$ cat config.mk
export PLATFORM = asap7
export DESIGN_NAME = uart_frame_parser
export DESIGN_NICKNAME = d
export VERILOG_FILES = /design/src/rtl/uart_frame_pkg.sv /design/src/rtl/uart_frame_timeout.sv /design/src/rtl/uart_frame_parser.sv
export SDC_FILE = /design/constraint.sdc
export NUM_CORES = 1
export LEC_CHECK = 0
export BUFFER_PORTS_ARGS = -buffer_cell BUFx3_ASAP7_75t_R
export CORE_ASPECT_RATIO = 2
export CORE_MARGIN = 3
export CORE_UTILIZATION = 36
export CORNER = BC
export CTS_BUF_LIST = BUFx8_ASAP7_75t_R BUFx16f_ASAP7_75t_R
export DETAILED_ROUTE_END_ITERATION = 12
export GPL_ROUTABILITY_DRIVEN = 0
export GPL_TIMING_DRIVEN = 0
export PLACE_DENSITY = 0.51
export RECOVER_POWER = 50
export SETUP_SLACK_MARGIN = 40.0
export SYNTH_ARGS = -nofsm -noshare
export SYNTH_HDL_FRONTEND = slang
export SYNTH_HIERARCHICAL = 1
export SYNTH_MINIMUM_KEEP_SIZE = 0
export SYNTH_SLANG_ARGS = --single-unit
$ cat constraint.sdc
# times in ps, capacitances in fF
create_clock -name clk -period 330 [get_ports clk]
set_input_delay 33 -clock clk [delete_from_list [all_inputs] [get_ports clk]]
set_output_delay 33 -clock clk [all_outputs]
set_load 5 [all_outputs]
$ cat src/rtl/uart_frame_pkg.sv
// Shared types and constants for the UART frame parser.
//   state_t      parser FSM states
//   frame_hdr_t  CMD/LEN pair of a frame
//   is_set_baud  decides whether a completed frame may update baud_set
package uart_frame_pkg;

  typedef enum logic [2:0] {
    ST_IDLE,
    ST_HDR1,
    ST_CMD,
    ST_LEN,
    ST_PAYLOAD,
    ST_CSUM
  } state_t;

  typedef struct packed {
    logic [7:0] cmd;
    logic [7:0] len;
  } frame_hdr_t;

  localparam logic [7:0] CMD_SET_BAUD = 8'h01;
  localparam logic [2:0] BAUD_MAX     = 3'd4;
  localparam logic [7:0] HDR0_DEF     = 8'h55;
  localparam logic [7:0] HDR1_DEF     = 8'hAA;

  // Only a one-byte set-baud payload with a legal selection reprograms the receiver.
  function automatic logic is_set_baud(input frame_hdr_t h, input logic [2:0] sel);
    return (h.cmd == CMD_SET_BAUD) && (h.len == 8'd1) && (sel <= BAUD_MAX);
  endfunction

endpackage

$ cat src/rtl/uart_frame_timeout.sv
// Inter-byte watchdog for the frame parser.
//   clk, reset_n  clock, async active-low reset
//   clr           restart the count (byte seen, or parser idle); wins over tc
//   en            count while a frame is in progress
//   tc            one-cycle terminal-count pulse at TIMEOUT_CYCLES-1
// TIMEOUT_CYCLES must be at least 2.
module uart_frame_timeout #(
  parameter int TIMEOUT_CYCLES = 500000
) (
  input  logic clk,
  input  logic reset_n,
  input  logic clr,
  input  logic en,
  output logic tc
);

  localparam int CW = $clog2(TIMEOUT_CYCLES);

  logic [CW-1:0] cnt;

  assign tc = en && !clr && (cnt == CW'(TIMEOUT_CYCLES - 1));

  always_ff @(posedge clk or negedge reset_n) begin
    if (!reset_n)      cnt <= '0;
    else if (clr || tc) cnt <= '0;
    else if (en)       cnt <= cnt + CW'(1);
  end

endmodule

$ cat src/rtl/uart_frame_parser.sv
// Frame-level parser behind the UART byte receiver.
// Frame: HDR0 HDR1 CMD LEN PAYLOAD[LEN] [CSUM]
//   clk, reset_n      clock, async active-low reset
//   rx_data/rx_valid  byte strobe from the receiver
//   rd_addr/rd_data   combinational payload buffer read port (0 beyond MAX_LEN)
//   frame_valid       1-cycle pulse per good frame; frame_cmd/frame_len hold its CMD/LEN
//   baud_set          receiver baud selection, updated by set-baud frames
//   busy              parser not idle
//   err_csum/err_len/err_timeout  1-cycle error pulses
// Build option UART_FRAME_CSUM_EN: when defined, a trailing checksum byte
// (sum of CMD, LEN and payload, mod 256) is required and checked; when
// undefined the frame ends on its last payload byte (or on LEN when LEN is 0),
// frame_valid comes one clock later and err_csum is always 0.
module uart_frame_parser
  import uart_frame_pkg::*;
#(
  parameter int         MAX_LEN        = 16,
  parameter int         TIMEOUT_CYCLES = 500000,
  parameter logic [7:0] HDR0           = HDR0_DEF,
  parameter logic [7:0] HDR1           = HDR1_DEF
) (
  input  logic                       clk,
  input  logic                       reset_n,
  input  logic [7:0]                 rx_data,
  input  logic                       rx_valid,
  input  logic [$clog2(MAX_LEN)-1:0] rd_addr,
  output logic [7:0]                 rd_data,
  output logic                       frame_valid,
  output logic [7:0]                 frame_cmd,
  output logic [7:0]                 frame_len,
  output logic [2:0]                 baud_set,
  output logic                       busy,
  output logic                       err_csum,
  output logic                       err_len,
  output logic                       err_timeout
);

  localparam int         AW       = $clog2(MAX_LEN);
  localparam logic [7:0] MAX_LEN8 = 8'(MAX_LEN);
`ifdef UART_FRAME_CSUM_EN
  localparam int STAGES = 0;
`else
  localparam int STAGES = 1;
`endif
  localparam int PW = STAGES + 1;

  state_t                  state;
  frame_hdr_t              hdr_q;    // frame being parsed
  frame_hdr_t              last_q;   // last good frame
  logic [AW-1:0]           idx;
  logic [MAX_LEN-1:0][7:0] pbuf;
  logic [PW-1:0]           vld_q;
  logic [PW-1:0]           vld_pipe;
  logic                    done;
  logic                    last_byte;
  logic                    tc;
`ifdef UART_FRAME_CSUM_EN
  logic [7:0]              acc;
`endif

  uart_frame_timeout #(.TIMEOUT_CYCLES(TIMEOUT_CYCLES)) u_timeout (
    .clk     (clk),
    .reset_n (reset_n),
    .clr     (rx_valid || (state == ST_IDLE)),
    .en      (state != ST_IDLE),
    .tc      (tc)
  );

  assign last_byte = (8'(idx) == hdr_q.len - 8'd1);

  // Byte that completes a good frame.
  always_comb begin
    done = 1'b0;
    if (rx_valid) begin
`ifdef UART_FRAME_CSUM_EN
      done = (state == ST_CSUM) && (rx_data == acc);
`else
      done = ((state == ST_LEN) && (rx_data == 8'd0)) ||
             ((state == ST_PAYLOAD) && last_byte);
`endif
    end
  end

  // vld_pipe[0] is the completing byte itself; vld_pipe[STAGES] is the edge
  // at which the frame is committed and frame_valid gets loaded.
  assign vld_pipe    = (vld_q << 1) | PW'(done);
  assign frame_valid = vld_q[STAGES];
  assign frame_cmd   = last_q.cmd;
  assign frame_len   = last_q.len;
  assign busy        = (state != ST_IDLE);
  assign rd_data     = (int'(rd_addr) < MAX_LEN) ? pbuf[rd_addr] : 8'h00;
`ifndef UART_FRAME_CSUM_EN
  assign err_csum    = 1'b0;
`endif

  always_ff @(posedge clk or negedge reset_n) begin
    if (!reset_n) begin
      state       <= ST_IDLE;
      hdr_q       <= '0;
      last_q      <= '0;
      idx         <= '0;
      pbuf        <= '0;
      vld_q       <= '0;
      baud_set    <= '0;
      err_len     <= 1'b0;
      err_timeout <= 1'b0;
`ifdef UART_FRAME_CSUM_EN
      acc         <= '0;
      err_csum    <= 1'b0;
`endif
    end else begin
      vld_q       <= vld_pipe;
      err_len     <= 1'b0;
      err_timeout <= 1'b0;
`ifdef UART_FRAME_CSUM_EN
      err_csum    <= 1'b0;
`endif

      if (vld_pipe[STAGES]) begin
        last_q <= hdr_q;
        if (is_set_baud(hdr_q, pbuf[0][2:0])) baud_set <= pbuf[0][2:0];
      end

      if (rx_valid) begin
        unique case (state)
          ST_IDLE: if (rx_data == HDR0) state <= ST_HDR1;
          ST_HDR1: begin
            // A repeated HDR0 keeps us aligned on the newest header start.
            if (rx_data == HDR1)      state <= ST_CMD;
            else if (rx_data != HDR0) state <= ST_IDLE;
          end
          ST_CMD: begin
            hdr_q.cmd <= rx_data;
`ifdef UART_FRAME_CSUM_EN
            acc       <= rx_data;
`endif
            state     <= ST_LEN;
          end
          ST_LEN: begin
            hdr_q.len <= rx_data;
            idx       <= '0;
`ifdef UART_FRAME_CSUM_EN
            acc       <= acc + rx_data;
`endif
            if (rx_data > MAX_LEN8) begin
              err_len <= 1'b1;
              state   <= ST_IDLE;
            end else if (rx_data == 8'd0) begin
`ifdef UART_FRAME_CSUM_EN
              state <= ST_CSUM;
`else
              state <= ST_IDLE;
`endif
            end else begin
              state <= ST_PAYLOAD;
            end
          end
          ST_PAYLOAD: begin
            pbuf[idx] <= rx_data;
            idx       <= idx + AW'(1);
`ifdef UART_FRAME_CSUM_EN
            acc       <= acc + rx_data;
            if (last_byte) state <= ST_CSUM;
`else
            if (last_byte) state <= ST_IDLE;
`endif
          end
          ST_CSUM: begin
`ifdef UART_FRAME_CSUM_EN
            if (rx_data != acc) err_csum <= 1'b1;
`endif
            state <= ST_IDLE;
          end
          default: state <= ST_IDLE;
        endcase
      end else if (tc) begin
        err_timeout <= 1'b1;
        state       <= ST_IDLE;
      end
    end
  end

endmodule

* Word level (Yosys, flattened, before mapping) *
Cells that the tools add are included.

storage, ports and cells
  bits of input ports = 15
  output and inout bits = 32
  logic and storage cells = 96
  register bits = 193

cells by class
  $add $sub $neg = 3
  bitwise operators = 1
  reduce and logical (&&, ||, !) cells = 23
  $lt $le $gt $ge = 5
  multiplexer cells = 23
  eq/ne operators = 14

operator list
  cell                   count
  $bwmux 128             1
  $mux 19                2
  $bmux 8 s4             1
  $demux 8 s4            1
  $mux 3                 8
  $add 19x1->19 const B  1
  $eq 19x19->1 const B   1
  $eq 8x1->1 const B     2
  $mux 8                 2
  $pmux 3 s5             1
  $lt 4x5->1 const B     2
  $reduce_and 2->1       5
  $eq 4x8->1             1
  $eq 8x7->1 const B     1
  $eq 8x8->1 const B     1
  $gt 8x5->1 const B     1
  $logic_not 8->1        1
  $ne 8x7->1 const B     1
  $pmux 4 s2             1
  $sub 8x1->8 const B    1
  $logic_and 1x1->1      7
  $eq 3x2->1 const B     2
  $mux 1                 6
  $reduce_bool 2->1      3
  14 further kinds       16

* Logic depth before layout (Yosys ltp) *
Gate-level depths: netlist (run 1).

  depth after elaboration = 7
  mapped depth = 9
  depth with buffers taken out = 8

* Cells and area by module *
Netlist (run 1), hierarchy kept.

by module, submodules not included
  module              cells an instance  area each (um^2)  times used  seq. area each (um^2)
  uart_frame_parser   958                135.390           1           65.960
  uart_frame_timeout  102                15.455            1           7.203

* Least setup slack after synthesis (run 1) *
No wires, ideal clock.

  path kind = reg2reg
  start point = reg state[2]
  end point = reg u_timeout.cnt[15]
  buffers on the path = 2
  required time = 315.5 ps
  arrival time = 238.0 ps
  slack = 77.4 ps
  library setup time = 14.5 ps
  period minus slack after synthesis = 252.6 ps
  stages on the path, launching flop included = 10
  cells stage by stage = DFFASRHQNx1 -> BUFx2 -> AND3x1 -> INVx1 -> NOR2x2 -> OR4x1 -> BUFx6f -> OR4x1 -> XOR2x2 -> AND2x4

between the ends
  elaborated cells between the ends (all ways) = 9
  those cells by class = mux: 1; reduce/logical: 8

RTL lines
  element                                              line                      text
  from (decl)                                          uart_frame_parser.sv:47   state_t state;
  from (signal assigned)                               uart_frame_parser.sv:98   state <= ST_IDLE;
  from (signal assigned)                               uart_frame_parser.sv:126  ST_IDLE: if (rx_data == HDR0) state <= ST_HDR1;
  from (signal assigned)                               uart_frame_parser.sv:129  if (rx_data == HDR1) state <= ST_CMD;
  $reduce_bool 3->1 (*)                                n/a
  via busy                                             uart_frame_parser.sv:32   output logic busy,
  $logic_and 1x1->1 (2 in series)                      uart_frame_timeout.sv:21  assign tc = en && !clr && (cnt == CW'(TIMEOUT_CYCLES - 1));
  $logic_or 1x1->1                                     uart_frame_timeout.sv:25  else if (clr || tc) cnt <= '0;
  $mux 19 / $reduce_bool 2->1 (equally long branches)  n/a
  to (signal assigned)                                 uart_frame_timeout.sv:26  else if (en) cnt <= cnt + CW'(1);
  to (decl)                                            uart_frame_timeout.sv:19  logic [CW-1:0] cnt;

Mark *: on every way through the listed nets, which the timed path passes. The rest lies on a longest branch.
A chain may end at the register's enable or synchronous reset.

==> results.py, run 1 <==
metrics = {
    "final_layout": {
        "sequential_cell_area_sq_um": 73.2,
        "multiInputGateArea_sq_um": 65.3,
        "final_layout_size_suffix_gt1_frac": 0.296,
        "finish.cell_count_without_fillers": 1545,
        "finish.net_count": 1336,
        "syn2layout_area_growth_pct": 17.0,
        "num-fill-cells": 2188,
        "core_utilization_of_the_finished_layout": 0.428,
        "antennaDiodeCount": 0,
    },
    "placed_design": {
        "numPortBuffers": 42,
        "dp.final_hpwl_um": 2880,
        "placedCellCount": 1508,
    },
    "sta": {
        "fin_skew_ps": 5.72,
        "drv_slew": 0,
        "final_min_period_over_clock_period": 0.819,
        "post_route_setup_tns_ps": 0,
        "hold_slack_ps": 4.39,
        "rsz0062_at_grt": "false",
        "count_of_endpoints_failing_hold_in_the_final_timing_report": 0,
        "tightest_pin_transition_ps": 222,
        "final.min_clock_period_ps": 270,
        "maxClockFrequency_ghz": 3.70,
        "relSlewSlack": 0.306,
        "setup_viol": 0,
    },
    "critical_path": {
        "crit_path_start_kind": "input pin",
        "path_common_cell": "BUFx2_ASAP7_75t_R",
        "r2r_end": "u_timeout/cnt[15]$_DFFE_PN0P_",
        "worst-r2r-setup-slack_ps": 77,
        "standard_cell_with_the_maximum_stage_delay_on_the_critical_path": "BUFx2_ASAP7_75t_R",
        "r2r-start": "state[2]$_DFFE_PN0P_",
        "crit_path_max_incr_delay_ps": 85,
        "worstSetupPathType": "in -> async",
        "required_ps": 405,
        "endpoint_kind": "asynchronous set/reset pin",
        "worstPathCellList": "BUFx2 -> BUFx2 -> BUFx2 -> BUFx2 -> BUFx2 -> BUFx2 -> BUFx16f",
        "worst_r2r_path_depth": 9,
        "worstPathArrival_ps": 345,
        "cp_max_fo": 60,
    },
    "yosys": {
        "yosysUniqueCellTypes": 39,
        "syn_area_sq_um": 151,
        "asyncSetResetFlopFracSynth": 1.00,
        "netlist_top_cells_area": "DFFASRHQNx1_ASAP7_75t_R (49%), NAND2x1_ASAP7_75t_R (8.9%), OA21x2_ASAP7_75t_R (8.2%)",
        "synth.yosys.seq_area_share": 0.485,
        "postSynthCellCount": 1060,
        "synth.top_cell.area_share": 0.485,
        "synth.largest_area_cell": "DFFASRHQNx1_ASAP7_75t_R",
        "synth_flop_cell": "DFFASRHQNx1_ASAP7_75t_R",
        "yosys_register_bits": 193,
        "yosysMostFrequentCell": "DFFASRHQNx1_ASAP7_75t_R",
        "synthesis.area_per_instance_sq_um": 0.142,
        "post_synth_most_frequent_cells": "DFFASRHQNx1_ASAP7_75t_R (193), NAND2x1_ASAP7_75t_R (153), OA21x2_ASAP7_75t_R (121), INVx1_ASAP7_75t_R (113), AO21x1_ASAP7_75t_R (106)",
        "synthesis.yosys.warnings": 33,
    },
    "routing": {
        "wl_m4_um": 223,
        "vias_per_cell": 6.69,
        "totalWireLength_um": 3890,
        "routed-wl-m3_um": 2200,
        "routed-via-count": 10343,
        "detail_route.iter0.violations": 232,
        "m2_length_um": 1400,
        "detail_route.drc_violations": 0,
        "wl_per_cell_um": 2.52,
        "drt_first_pass_iters": 3,
        "topRoutingLayerUsed": "M5",
        "ant_nets": 0,
    },
    "global_route": {
        "global_route.overflow_total": 0,
        "first_global_vias": 9506,
        "largest_net_degree_at_the_start_of_global_routing": 61,
        "globalRouteTotalUtil": 0.0654,
        "wire_length_of_the_first_global_routing_pass_um": 5760,
    },
    "status": {
        "status": "finished, final reports clean",
    },
    "die": {
        "core_sq_um": 413,
        "floorplan.initialDensity": 0.366,
        "chipWidth_um": 20.5,
        "fp-row-count": 106,
        "die_area_sq_um": 716,
        "ios": 47,
        "die_h_um": 34.9,
    },
    "power_and_ir_drop": {
        "vdd_ir_drop_max_v": 0.00629,
        "power.leakage_nw": 95.9,
        "total_power_mw": 2.92,
        "powerDensity_nw_per_um2": 16600,
    },
    "clock_network": {
        "clkSlewWorstSetupHoldPaths_ps": 11,
        "cts-hold-fix-buffers": 6,
        "tritoncts.num_buffers": 17,
        "clk_latency_ps": 63,
        "tritoncts_num_sinks": 193,
        "post_cts.resized_instances": 0,
        "cts_buffer_depth": 2,
        "clockRootBuffer": "BUFx8_ASAP7_75t_R",
        "post_cts.repair.setup_buffers": 0,
        "htree_levels": 4,
        "tritoncts": "done",
    },
    "worst_hold_path": {
        "holdCritStartpoint": "rx_valid",
        "whs_path_depth": 3,
        "hold_class": "in -> reg",
        "hold_crit_endpoint": "state[0]$_DFFE_PN0P_",
    },
    "job": {
        "max-cap-violations": 0,
    },
}
[power breakdown]
part           leakage (nW)  switching (mW)  internal, mW
registers              22.7           0.140          1.03
logic                  66.9           0.412         0.458
clock network          6.29           0.388         0.499
[layout by cell type (no fill, tap or decap), types with 16 or more instances in the layout]
| cell type | n |
|---|---|
| DFFASRHQNx1_ASAP7_75t_R | 193 |
| TIEHIx1_ASAP7_75t_R | 193 |
| NAND2x1_ASAP7_75t_R | 153 |
| OA21x2_ASAP7_75t_R | 121 |
| INVx1_ASAP7_75t_R | 114 |
| AO21x1_ASAP7_75t_R | 106 |
| BUFx2_ASAP7_75t_R | 75 |
| NOR2x1_ASAP7_75t_R | 62 |
| OA211x2_ASAP7_75t_R | 58 |
| BUFx3_ASAP7_75t_R | 43 |
| AND3x1_ASAP7_75t_R | 37 |
| OR3x1_ASAP7_75t_R | 34 |
| BUFx16f_ASAP7_75t_R | 17 |
| AND2x2_ASAP7_75t_R | 16 |
[cells by family after synthesis]
family / Yosys count / synth area share
buffers and inverters: 192 / 0.0801
flip-flops: 193 / 0.485
AND/OR/NAND/NOR: 350 / 0.212
other: 3 / 0.000870
AO/OA/AOI/OAI: 307 / 0.206
XOR/XNOR: 15 / 0.0160
[per-layer routing]
| metal | vias up | GRT usage |
|---|---|---|
| M1 | 3842 | - |
| M2 | 6138 | 0.127 |
| M3 | 330 | 0.153 |
| M4 | 33 | 0.0174 |
| M5 | 0 | 0.0147 |
| M6 | 0 | 0 |
| M7 | - | 0 |
[flip-flops by register name (all words and copies together) (netlist names)]
register,count
hdr_q,16
err_len,1
vld_q,2
baud_set,3
state,3
frame_cmd,8
idx,4
pbuf,128
u_timeout/cnt,19
err_timeout,1
frame_len,8
[worst max-delay path by stage]
| stage | startpoint | end | slack [ps] |
|---|---|---|---|
| finish | reset_n | pbuf[51]$_DFFE_PN0P_ | 60 |
| global route | reset_n | pbuf[47]$_DFFE_PN0P_ | 44 |
| CTS | pbuf[1]$_DFFE_PN0P_ | rd_data[1] | 71 |
| detailed placement | state[2]$_DFFE_PN0P_ | u_timeout/cnt[15]$_DFFE_PN0P_ | 82 |
| global placement | state[2]$_DFFE_PN0P_ | u_timeout/cnt[15]$_DFFE_PN0P_ | 82 |
| floorplan | state[2]$_DFFE_PN0P_ | u_timeout/cnt[15]$_DFFE_PN0P_ | 77 |
[metrics by stage]
| step | setup WS, ps | cell area, sq um |
|---|---|---|
| after floorplan | 77.4 | 159 |
| after global placement | 81.7 | 169 |
| after detailed placement | 82.2 | 170 |
| after CTS | 70.9 | 177 |
| after global routing | 44.3 | 177 |
| final | 59.7 | 177 |
[area by class of cell]
cell class | count | area share
timing repair buffer | 51 | 0.0254
inverter | 113 | 0.0280
clock inverter | 13 | 0.00727
clock buffer | 18 | 0.0311
multi-input combinational | 672 | 0.370
buffer | 79 | 0.0405
tap | 212 | 0.0350
tie | 194 | 0.0481
sequential | 193 | 0.415
[worst max-delay path: cells and delay by family]
kind                   cells  cell delay, ps
buffers and inverters      7             241
No activity file was read; power rests on OpenSTA's default activity.
==> run 2, diff against run 1 <==
--- a/config.mk
+++ b/config.mk
@@ -14,7 +14,7 @@
 export DETAILED_ROUTE_END_ITERATION = 12
 export GPL_ROUTABILITY_DRIVEN = 0
 export GPL_TIMING_DRIVEN = 0
-export PLACE_DENSITY = 0.51
+export PLACE_DENSITY = 0.52
 export RECOVER_POWER = 50
 export SETUP_SLACK_MARGIN = 40.0
 export SYNTH_ARGS = -nofsm -noshare
==> constraint.sdc (replaced) <==
# times in ps, capacitances in fF
create_clock -name clk -period 220 [get_ports clk]
set_input_delay 22 -clock clk [delete_from_list [all_inputs] [get_ports clk]]
set_output_delay 22 -clock clk [all_outputs]
set_load 5 [all_outputs]
==> results.py, run 2 (synthesis gave the netlist of run 1 again) <==
metrics = {
    "clock_network": {
        "cts_buffer_depth": 2,
        "tritoncts.num_buffers": 17,
        "htree_levels": 4,
        "clockRootBuffer": "BUFx8_ASAP7_75t_R",
        "clk_latency_ps": 63,
        "tritoncts": "done",
        "clkSlewWorstSetupHoldPaths_ps": 13,
        "tritoncts_num_sinks": 193,
    },
    "sta": {
        "tightest_pin_transition_ps": 271,
        "final_min_period_over_clock_period": 1.09,
        "postLayoutSetupSlackWorst_ps": -19.3,
        "rsz0062_at_grt": "true",
        "setup_viol": 46,
        "relSlewSlack": 0.153,
        "fin_skew_ps": 5.39,
        "count_of_endpoints_failing_hold_in_the_final_timing_report": 0,
        "maxClockFrequency_ghz": 4.18,
        "drv_slew": 0,
        "final.min_clock_period_ps": 239,
    },
    "routing": {
        "topRoutingLayerUsed": "M5",
        "detail_route.iter0.violations": 273,
        "detail_route.drc_violations": 0,
        "drt_first_pass_iters": 4,
        "totalWireLength_um": 4110,
        "m2_length_um": 1370,
        "wl_per_cell_um": 2.43,
        "routed-via-count": 11050,
        "vias_per_cell": 6.53,
        "routed-wl-m3_um": 2400,
        "ant_nets": 0,
        "wl_m4_um": 240,
    },
    "final_layout": {
        "reg_top3": "pbuf: 128 flops, u_timeout/cnt: 19 flops, hdr_q: 16 flops",
        "finish.net_count": 1482,
        "core_utilization_of_the_finished_layout": 0.492,
        "layout.cells.most_common_list": "DFFASRHQNx1_ASAP7_75t_R (193), TIEHIx1_ASAP7_75t_R (193), OA21x2_ASAP7_75t_R (121)",
        "num-fill-cells": 2255,
        "largest_register": "pbuf",
        "largest_register_ff_count": 128,
        "syn2layout_area_growth_pct": 34.5,
        "antennaDiodeCount": 0,
        "final_layout_size_suffix_gt1_frac": 0.436,
    },
    "critical_path": {
        "crit_path_start_kind": "flip-flop",
        "worstSetupPathType": "reg -> out",
        "required_ps": 198,
        "worst_r2r_path_depth": 9,
        "worstPathArrival_ps": 217,
        "endpoint_kind": "primary output",
        "cp_max_fo": 2,
    },
    "die": {
        "die_h_um": 34.9,
        "core_sq_um": 413,
        "fp-row-count": 106,
        "die_area_sq_um": 716,
        "floorplan.initialDensity": 0.366,
        "ios": 47,
        "chipWidth_um": 20.5,
    },
    "global_route": {
        "first_global_vias": 10311,
        "largest_net_degree_at_the_start_of_global_routing": 71,
        "global_route.overflow_total": 0,
        "globalRouteTotalUtil": 0.0694,
        "wire_length_of_the_first_global_routing_pass_um": 6110,
    },
    "power_and_ir_drop": {
        "power.leakage_nw": 136,
        "vdd_ir_drop_max_v": 0.0101,
        "powerDensity_nw_per_um2": 23400,
    },
    "worst_hold_path": {
        "hold_class": "in -> reg",
        "whs_path_depth": 3,
    },
    "placed_design": {
        "detailedPlace.worstSlack_ps": -19.4,
        "dp.final_hpwl_um": 2870,
        "numPortBuffers": 42,
    },
    "status": {
        "status": "complete, but fails checks",
        "violations": "setup timing",
    },
    "job": {
        "max-cap-violations": 0,
    },
}
-- run 2: cell count changes in the layout (fill, tap and decap cells not counted), sizes merged --
cell,delta
NAND2,+1
INV,+1
BUF,+145
-- run 2: per-layer routing --
layer	GRT usage	vias to the layer above
M7	0	-
M6	0	0
M5	0.0168	0
M4	0.0194	55
M3	0.163	368
M2	0.132	6493
M1	-	4134
-- run 2: what timing repair did --
| item | in CTS | in global routing |
|---|---|---|
| hold buffers | 12 | 0 |
| endpoints found under the hold margin | 79 | 0 |
| cloned | 15 | 0 |
| pin swaps | 66 | 32 |
| endpoints found under the setup margin | 183 | 184 |
| setup buffers | 93 | 33 |
| gates resized for setup | 120 | 70 |
-- run 2: path summary, 6_finish.rpt --
check / start / to / slack, ps
worst max-delay path: pbuf[90]$_DFFE_PN0P_ / rd_data[2] / -19
worst min-delay path: rx_data[0] / pbuf[80]$_DFFE_PN0P_ / 3
worst max register to register: state[2]$_DFFE_PN0P_ / u_timeout/cnt[15]$_DFFE_PN0P_ / -10
worst min register to register: pbuf[56]$_DFFE_PN0P_ / pbuf[56]$_DFFE_PN0P_ / 47
max in group asynchronous: reset_n / u_timeout/cnt[9]$_DFFE_PN0P_ / 11
min in group asynchronous: reset_n / pbuf[6]$_DFFE_PN0P_ / 25
-- run 2: stage by stage --
step / total power [mW] / std cells / area [sq um] / hold WS (ps) / setup TNS (ps)
finish: 4.75 / 1692 / 203 / 2.89 / -233
global placement: 3.12 / 1505 / 172 / 42.6 / -179
floorplan: 2.90 / 1251 / 162 / 5.10 / -10.0
CTS: 4.65 / 1659 / 196 / 0.462 / -387
global route: 4.89 / 1692 / 203 / 1.93 / -699
detailed placement: 3.12 / 1507 / 172 / 43.2 / -190
-- run 2: cell type report --
class	instances	area, sq um	share of cell area
inverter	113	5.07	0.0250
timing repair buffer	196	21.6	0.106
buffer	79	9.42	0.0464
tap	212	6.18	0.0305
sequential	193	73.2	0.361
multi-input combinational	673	72.0	0.355
tie	194	8.49	0.0418
clock inverter	14	1.46	0.00719
clock buffer	18	5.48	0.0270
-- run 2: worst max-delay path, cell delays in order (launching register included) --
cell and delay, ps:
DFFASRHQNx1_ASAP7_75t_R 50, NAND2x1_ASAP7_75t_R 8, OA211x2_ASAP7_75t_R 28, OR3x1_ASAP7_75t_R 21, AND3x1_ASAP7_75t_R 14, AO21x1_ASAP7_75t_R 16
BUFx3_ASAP7_75t_R 17
-- run 2: report_power, final --
group / switching, mW / internal (mW)
clock: 0.603 / 0.755
sequential: 0.230 / 1.54
combinational: 0.721 / 0.899
total: 1.55 / 3.20
